$ cat config.mk
export PLATFORM = ihp-sg13g2
export DESIGN_NAME = adder_pipe_flat
export DESIGN_NICKNAME = d
export VERILOG_FILES = /design/src/rtl/adder_pipe_if.sv /design/src/rtl/adder_pipe.sv /design/src/flat_wrapper.sv
export SDC_FILE = /design/constraint.sdc
export NUM_CORES = 1
export LEC_CHECK = 0
export BUFFER_PORTS_ARGS = -buffer_cell sg13g2_buf_4
export CAP_MARGIN = 0
export CORE_ASPECT_RATIO = 0.9
export CORE_MARGIN = 22
export CORE_UTILIZATION = 55
export CTS_CLUSTER_DIAMETER = 120
export DETAILED_ROUTE_END_ITERATION = 10
export GPL_TIMING_DRIVEN = 0
export PLACE_DENSITY_LB_ADDON = 0.2
export SYNTH_ARGS = -nofsm -noshare
export SYNTH_HDL_FRONTEND = slang
export SYNTH_SLANG_ARGS = --single-unit
$ cat constraint.sdc
create_clock -name clk -period 13.18 [get_ports clk]
set_input_delay 1.318 -clock clk [delete_from_list [all_inputs] [get_ports clk]]
set_output_delay 1.318 -clock clk [all_outputs]
set_load 0.03 [all_outputs]
$ cat src/rtl/adder_pipe_if.sv
// Operand/result bus for the pipelined add/subtract unit.
// master = upstream/downstream environment, slave = the adder itself.
interface adder_pipe_if #(
  parameter int unsigned WIDTH = 32
) ();
  logic             in_valid;
  logic             in_ready;
  logic [WIDTH-1:0] a;
  logic [WIDTH-1:0] b;
  logic             sub;
  logic             cin;
  logic             out_valid;
  logic             out_ready;
  logic [WIDTH-1:0] s;
  logic             of;
  logic             eq;
  logic             cary;
  logic             zero;

  modport master (
    output in_valid, a, b, sub, cin, out_ready,
    input  in_ready, out_valid, s, of, eq, cary, zero
  );

  modport slave (
    input  in_valid, a, b, sub, cin, out_ready,
    output in_ready, out_valid, s, of, eq, cary, zero
  );
endinterface

$ cat src/rtl/adder_pipe.sv
// Pipelined add/subtract unit: WIDTH/CHUNK carry-chained segments, one per stage,
// an input capture rank, and a registered output with sum and flags.
module adder_pipe #(
  parameter int unsigned WIDTH = 32,
  parameter int unsigned CHUNK = 8
) (
  input logic         clk,
  input logic         rst,
  adder_pipe_if.slave bus
);
  localparam int unsigned L = WIDTH / CHUNK;

  // Rank k holds an operation whose chunks 0..k-1 are already summed.
  logic             valid_q [L];
  logic [WIDTH-1:0] opa_q   [L];
  logic [WIDTH-1:0] opb_q   [L];
  logic [WIDTH-1:0] sum_q   [L];
  logic             cy_q    [L];
  logic             eqf_q   [L];

  logic [WIDTH-1:0] nsum [L];
  logic             ncy  [L];
  logic [CHUNK:0]   stage_r;

  logic             out_valid_q;
  logic [WIDTH-1:0] s_q;
  logic             of_q;
  logic             eq_q;
  logic             cary_q;
  logic             zero_q;

  logic             adv;

  // The whole pipe moves only when the output slot is empty or being drained.
  assign adv          = !out_valid_q || bus.out_ready;
  assign bus.in_ready = adv;

  assign bus.out_valid = out_valid_q;
  assign bus.s         = s_q;
  assign bus.of        = of_q;
  assign bus.eq        = eq_q;
  assign bus.cary      = cary_q;
  assign bus.zero      = zero_q;

  // Each rank resolves its own chunk using the carry handed down from the previous rank.
  always_comb begin
    stage_r = '0;
    for (int k = 0; k < L; k++) begin
      stage_r = {1'b0, opa_q[k][k*CHUNK +: CHUNK]} + {1'b0, opb_q[k][k*CHUNK +: CHUNK]}
              + {{CHUNK{1'b0}}, cy_q[k]};
      nsum[k] = sum_q[k];
      nsum[k][k*CHUNK +: CHUNK] = stage_r[CHUNK-1:0];
      ncy[k] = stage_r[CHUNK];
    end
  end

  // Capture, shift and output registers; all hold together when the output is stalled.
  always_ff @(posedge clk or posedge rst) begin
    if (rst) begin
      for (int k = 0; k < L; k++) begin
        valid_q[k] <= 1'b0;
        opa_q[k]   <= '0;
        opb_q[k]   <= '0;
        sum_q[k]   <= '0;
        cy_q[k]    <= 1'b0;
        eqf_q[k]   <= 1'b0;
      end
      out_valid_q <= 1'b0;
      s_q         <= '0;
      of_q        <= 1'b0;
      eq_q        <= 1'b0;
      cary_q      <= 1'b0;
      zero_q      <= 1'b0;
    end else if (adv) begin
      // Subtract is A + ~B + 1, so cin is overridden by the forced carry.
      valid_q[0] <= bus.in_valid;
      opa_q[0]   <= bus.a;
      opb_q[0]   <= bus.sub ? ~bus.b : bus.b;
      sum_q[0]   <= '0;
      cy_q[0]    <= bus.sub | bus.cin;
      eqf_q[0]   <= (bus.a == bus.b);
      for (int k = 1; k < L; k++) begin
        valid_q[k] <= valid_q[k-1];
        opa_q[k]   <= opa_q[k-1];
        opb_q[k]   <= opb_q[k-1];
        sum_q[k]   <= nsum[k-1];
        cy_q[k]    <= ncy[k-1];
        eqf_q[k]   <= eqf_q[k-1];
      end
      out_valid_q <= valid_q[L-1];
      s_q         <= nsum[L-1];
      cary_q      <= ncy[L-1];
      eq_q        <= eqf_q[L-1];
      of_q        <= (opa_q[L-1][WIDTH-1] == opb_q[L-1][WIDTH-1]) &&
                     (nsum[L-1][WIDTH-1] != opa_q[L-1][WIDTH-1]);
      zero_q      <= (nsum[L-1] == '0);
    end
  end
endmodule
$ cat src/flat_wrapper.sv
// flat-port wrapper written by rule: the top's interface ports become plain ports
module adder_pipe_flat 
#(
  parameter int unsigned WIDTH = 32,
  parameter int unsigned CHUNK = 8
)
  (clk, rst, bus_in_valid, bus_a, bus_b, bus_sub, bus_cin, bus_out_ready, bus_in_ready, bus_out_valid, bus_s, bus_of, bus_eq, bus_cary, bus_zero);
  adder_pipe_if #(.WIDTH(WIDTH)) bus_i ();
  input logic clk;
  input logic rst;
  input wire logic [$bits(bus_i.in_valid)-1:0] bus_in_valid;
  input wire logic [$bits(bus_i.a)-1:0] bus_a;
  input wire logic [$bits(bus_i.b)-1:0] bus_b;
  input wire logic [$bits(bus_i.sub)-1:0] bus_sub;
  input wire logic [$bits(bus_i.cin)-1:0] bus_cin;
  input wire logic [$bits(bus_i.out_ready)-1:0] bus_out_ready;
  output wire logic [$bits(bus_i.in_ready)-1:0] bus_in_ready;
  output wire logic [$bits(bus_i.out_valid)-1:0] bus_out_valid;
  output wire logic [$bits(bus_i.s)-1:0] bus_s;
  output wire logic [$bits(bus_i.of)-1:0] bus_of;
  output wire logic [$bits(bus_i.eq)-1:0] bus_eq;
  output wire logic [$bits(bus_i.cary)-1:0] bus_cary;
  output wire logic [$bits(bus_i.zero)-1:0] bus_zero;
  assign bus_i.in_valid = bus_in_valid;
  assign bus_i.a = bus_a;
  assign bus_i.b = bus_b;
  assign bus_i.sub = bus_sub;
  assign bus_i.cin = bus_cin;
  assign bus_i.out_ready = bus_out_ready;
  assign bus_in_ready = bus_i.in_ready;
  assign bus_out_valid = bus_i.out_valid;
  assign bus_s = bus_i.s;
  assign bus_of = bus_i.of;
  assign bus_eq = bus_i.eq;
  assign bus_cary = bus_i.cary;
  assign bus_zero = bus_i.zero;
  adder_pipe #(.WIDTH(WIDTH), .CHUNK(CHUNK)) u_core (.clk(clk), .rst(rst), .bus(bus_i));
endmodule
---- Word level (Yosys, flattened, before mapping) ----
Index checks and enable logic that the tools add are counted.
operators by class
  equality and inequality tests ........... 3
  mux-type cells .......................... 1
  multiply operators ...................... 0
  bitwise logic cells ..................... 2
  reduce and logical (&&, ||, !) cells .... 4
  shift operators ......................... 0
  add/sub/neg operators ................... 8
  $lt $le $gt $ge ......................... 0
  divide/modulo/power cells ............... 0
operator list
  operator                                count
  8-bit by 8-bit adder with 9-bit output  4
  9-bit by 1-bit adder with 9-bit output  4
  32-bit equality test                    1
  32-bit logical NOT                      1
  32-bit 2-to-1 mux                       1
  32-bit NOT                              1
  1-bit equality test                     1
  1-bit logical AND                       1
  1-bit logical NOT                       1
  1-bit logical OR                        1
  1-bit != test                           1
  1-bit OR                                1
storage, ports and cells
  bits in registers ....................... 353
  bits in latches ......................... 0
  memory bits (writable) .................. 0
  memory bits (read-only) ................. 0
  memories kept ........................... 0
  word-level logic and storage cells ...... 47
  input port bits ......................... 70
  output and inout port bits .............. 38

---- Longest topological paths before layout ----
  word-level depth ........................ 4
  depth in mapped cells ................... 9
  depth with buffers taken out ............ 8

---- Least setup slack after synthesis ----
OpenSTA, ideal clock, no wires.
  kind .................................... input-to-output
  start ................................... input port bus_out_ready
  end ..................................... output port bus_in_ready
  path slack .............................. 9945 ps
  required time ........................... 11862 ps
  data arrival time ....................... 1917 ps
  stages .................................. 5
  path through ............................ nor2b_1 buf_1 inv_1 buf_1 buf_1
on the way
  cells in the longest elaborated chain, start to end .. 1
ends and longest elaborated chain
  item                RTL line            source
  start: declaration  flat_wrapper.sv:16  input wire logic [$bits(bus_i.out_ready)-1:0] bus_out_ready;
  1-bit logical OR    adder_pipe.sv:35    assign adv = !out_valid_q || bus.out_ready;
  end: declaration    flat_wrapper.sv:17  output wire logic [$bits(bus_i.in_ready)-1:0] bus_in_ready;
No other way between the ends.

---- Worst setup path after layout ----
Same ends and word-level chain as after synthesis.

==> flow_summary.json <==
{
  "cap_viol_max_count": 0,
  "grt_max_degree": 9,
  "rows": 49,
  "synth_nets": 1048,
  "antenna_found_initial": 0,
  "synthCells": 978,
  "initial_core_util_pct": 55.5,
  "grt-ovfl-total": 0,
  "hold_path_end": "u_core.opb_q[26]",
  "io_buffer_count": 106,
  "seq_area_mm2": 0.0126,
  "hp-start": "u_core.opb_q[58]",
  "clock_latency_ps": 310,
  "reg2reg_setup_slack_ps": 11290,
  "gp_congestion": 0.513,
  "nNetsFinal": 1283,
  "synth_compound_area_share_pct": 6.39,
  "worstSetupPathType": "in -> out",
  "cts_hold_buf": 0,
  "holdPathStages": 2,
  "drv_fanout": 0,
  "fin_cells": 1220,
  "root_buffer": "buf_8",
  "r2r_start": "u_core.bus.out_valid",
  "fp.coreArea_mm2": 0.0384,
  "total_power_mw": 3.27,
  "drtIter0Drc": 359,
  "peakVddDrop_uv": 1970,
  "cts_setup_buffers": 0,
  "wl_per_cell_um": 33.5,
  "hpwl_um": 32500,
  "yosys_warnings": 1,
  "die_y_um": 231,
  "synth_largest_area_cell": "dfrbpq_1",
  "ys_top_cells_by_area": "dfrbpq_1 (59%), mux2_1 (15%), xnor2_1 (6.9%)",
  "vias_per_cell": 6.42,
  "slew_headroom_pct": 86.7,
  "synth.cell_area_mm2": 0.0213,
  "tap_cells": 0,
  "cts_tree": "built",
  "finalCriticalPeriod_ps": 4130,
  "crit_buf_inv": 8,
  "tns_ps": 0,
  "num_vias": 7835,
  "track_usage_pct": 9.34,
  "final_core_util_pct": 66.5,
  "finalCritPeriodShare_pct": 31.3,
  "cts_htree_levels": 3,
  "layout-drive-gt1-share_pct": 14.4,
  "route.detailed.drc": 0,
  "hold_slack_ps": 275,
  "critPathTopFamily": "buffers and inverters",
  "required_ps": 11860,
  "setup_viol": 0,
  "mostFrequentLayoutCells": "dfrbpq_1 (257), mux2_1 (177), buf_1 (130)",
  "arrival_ps": 2810,
  "final_common_cell": "dfrbpq_1",
  "ff2ff_path_depth": 8,
  "hold_viol": 0,
  "crit_path_end_kind": "output pin",
  "area_delta_synth_final_pct": 19.9,
  "cts_buffers": 42,
  "place_inst": 1169,
  "finalWorstSetupSlack_ps": 9050,
  "slew_viol_final": 0,
  "synth_xor_area_share_pct": 8.45,
  "fmax_mhz": 242,
  "rsz0062_at_grt": "no",
  "power.density_mw_per_mm2": 128,
  "synth.mux.area_fraction_pct": 15.3,
  "n_antenna_cell": 0,
  "ant_nets": 0,
  "cpMaxStageDelayCell": "buf_1",
  "place_ws_ps": 9010,
  "path_cells": "buf_4 > nor2b_1 > buf_1 > inv_1 > buf_1 > buf_1 > buf_1 > buf_1 > buf_4",
  "slowest_delay_ps": 270,
  "clkTransAtPathRegs_ps": 30,
  "worstPathMaxFanout": 8,
  "final_area_mm2": 0.0255,
  "ys_types": 33,
  "r2r_end": "u_core.bus.s[11]",
  "status": "complete, no violations",
  "leakagePower_nw": 1020,
  "skew_ps": 9.35,
  "holdCritPathClass": "reg -> reg",
  "synth_seq_cells": 257,
  "firstDrtPassIters": 4,
  "io_pins": 108,
  "yosysSeqAreaShare_pct": 59.1,
  "cp-start-kind": "primary input",
  "die-area_mm2": 0.0580,
  "yosys.area_share.simple_pct": 7.97,
  "cpMostUsedCell": "buf_1",
  "postPlaceCellArea_mm2": 0.0235,
  "synth_comb_area_leader": "multiplexers",
  "grt_pass1_vias": 8226,
  "syn_area_per_cell_um2": 21.8,
  "grt_pass1_wl_um": 61200,
  "nFillCells": 1705,
  "ctsResizeCount": 0,
  "multi_input_area_mm2": 0.00811,
  "die-width_um": 251,
  "cts.sinks": 257,
  "tightest_slew_ps": 335,
  "wl_um": 40900,
  "synth.top_cell.area_share_pct": 59.1,
  "clockBufferDepth": 3
}
-- registers in the layout, indices dropped and copies added, names as in the netlist --
name / flops
u_core.bus.s: 32
u_core.bus.cary: 1
u_core.bus.of: 1
u_core.bus.zero: 1
u_core.eqf_q: 4
u_core.nsum: 48
u_core.opb_q: 80
u_core.valid_q: 4
u_core.opa_q: 80
u_core.bus.out_valid: 1
u_core.bus.eq: 1
u_core.cy_q: 4
-- worst reg2reg max path, stage delays in order (launching register included) --
cell and delay, ps:
dfrbpq_1 170, nor2b_1 80, buf_1 110, inv_1 230, buf_1 160, buf_1 220, buf_1 240, buf_1 330
mux2_1 240
-- power breakdown --
group	switching (mW)	total, mW	internal [mW]
combinational	0.425	0.862	0.437
sequential	0.153	1.67	1.52
clock	0.234	0.734	0.500
total	0.811	3.27	2.46
-- layout make-up --
type                       instances  share of cell area (%)
buffer                            58                    2.00
clock buffer                      50                    8.11
clock inverter                     1                  0.0213
inverter                          18                   0.384
multi-input combinational        645                    31.8
sequential                       257                    49.3
timing repair buffer             191                    8.44
-- cell usage after synthesis --
library cell  count
a21o_1           11
a21oi_1          25
a21oi_2           1
a221oi_1          5
a22oi_1           6
and2_1            4
and3_1            1
and4_1            3
buf_1            45
buf_2             4
buf_4             7
buf_8             2
dfrbpq_1        257
inv_1            18
mux2_1          177
mux2_2            2
nand2_1          81
nand2b_1          1
nand3_1           7
nand3b_1          2
nand4_1          12
nor2_1           42
nor2_2            2
nor2b_1           2
nor2b_2           1
nor3_1           20
nor4_1           18
o21ai_1          93
or2_1             2
or2_2             1
or3_1             2
xnor2_1         101
xor2_1           23
-- layer usage --
metal / track usage, % / vias up / routed length (um)
Metal5: 0 / - / 0
Metal4: 0.0742 / 0 / 792
Metal3: 15.8 / 123 / 19300
Metal2: 22.0 / 3636 / 20800
Metal1: - / 4076 / -
-- logic make-up (layout without fill, tap and decap cells) --
group | count (synthesis) | in the layout
muxes | 179 | 179
and+or+nand+nor | 201 | 201
buffers and inverters | 76 | 318
xor gates and xnor gates | 124 | 124
DFF | 257 | 257
AOI/OAI and AO/OA | 141 | 141
-- how the worst max path moves through the flow --
stage | from | end | cells after the start
after detailed placement | bus_out_ready | bus_in_ready | 9
after global placement | rst | u_core.bus.s[12] | 2
final | bus_out_ready | bus_in_ready | 9
after global routing | bus_out_ready | bus_in_ready | 9
after floorplan | rst | u_core.bus.cary | 1
after CTS | bus_out_ready | bus_in_ready | 9
Note: power is estimated with default switching activity, not from simulation.
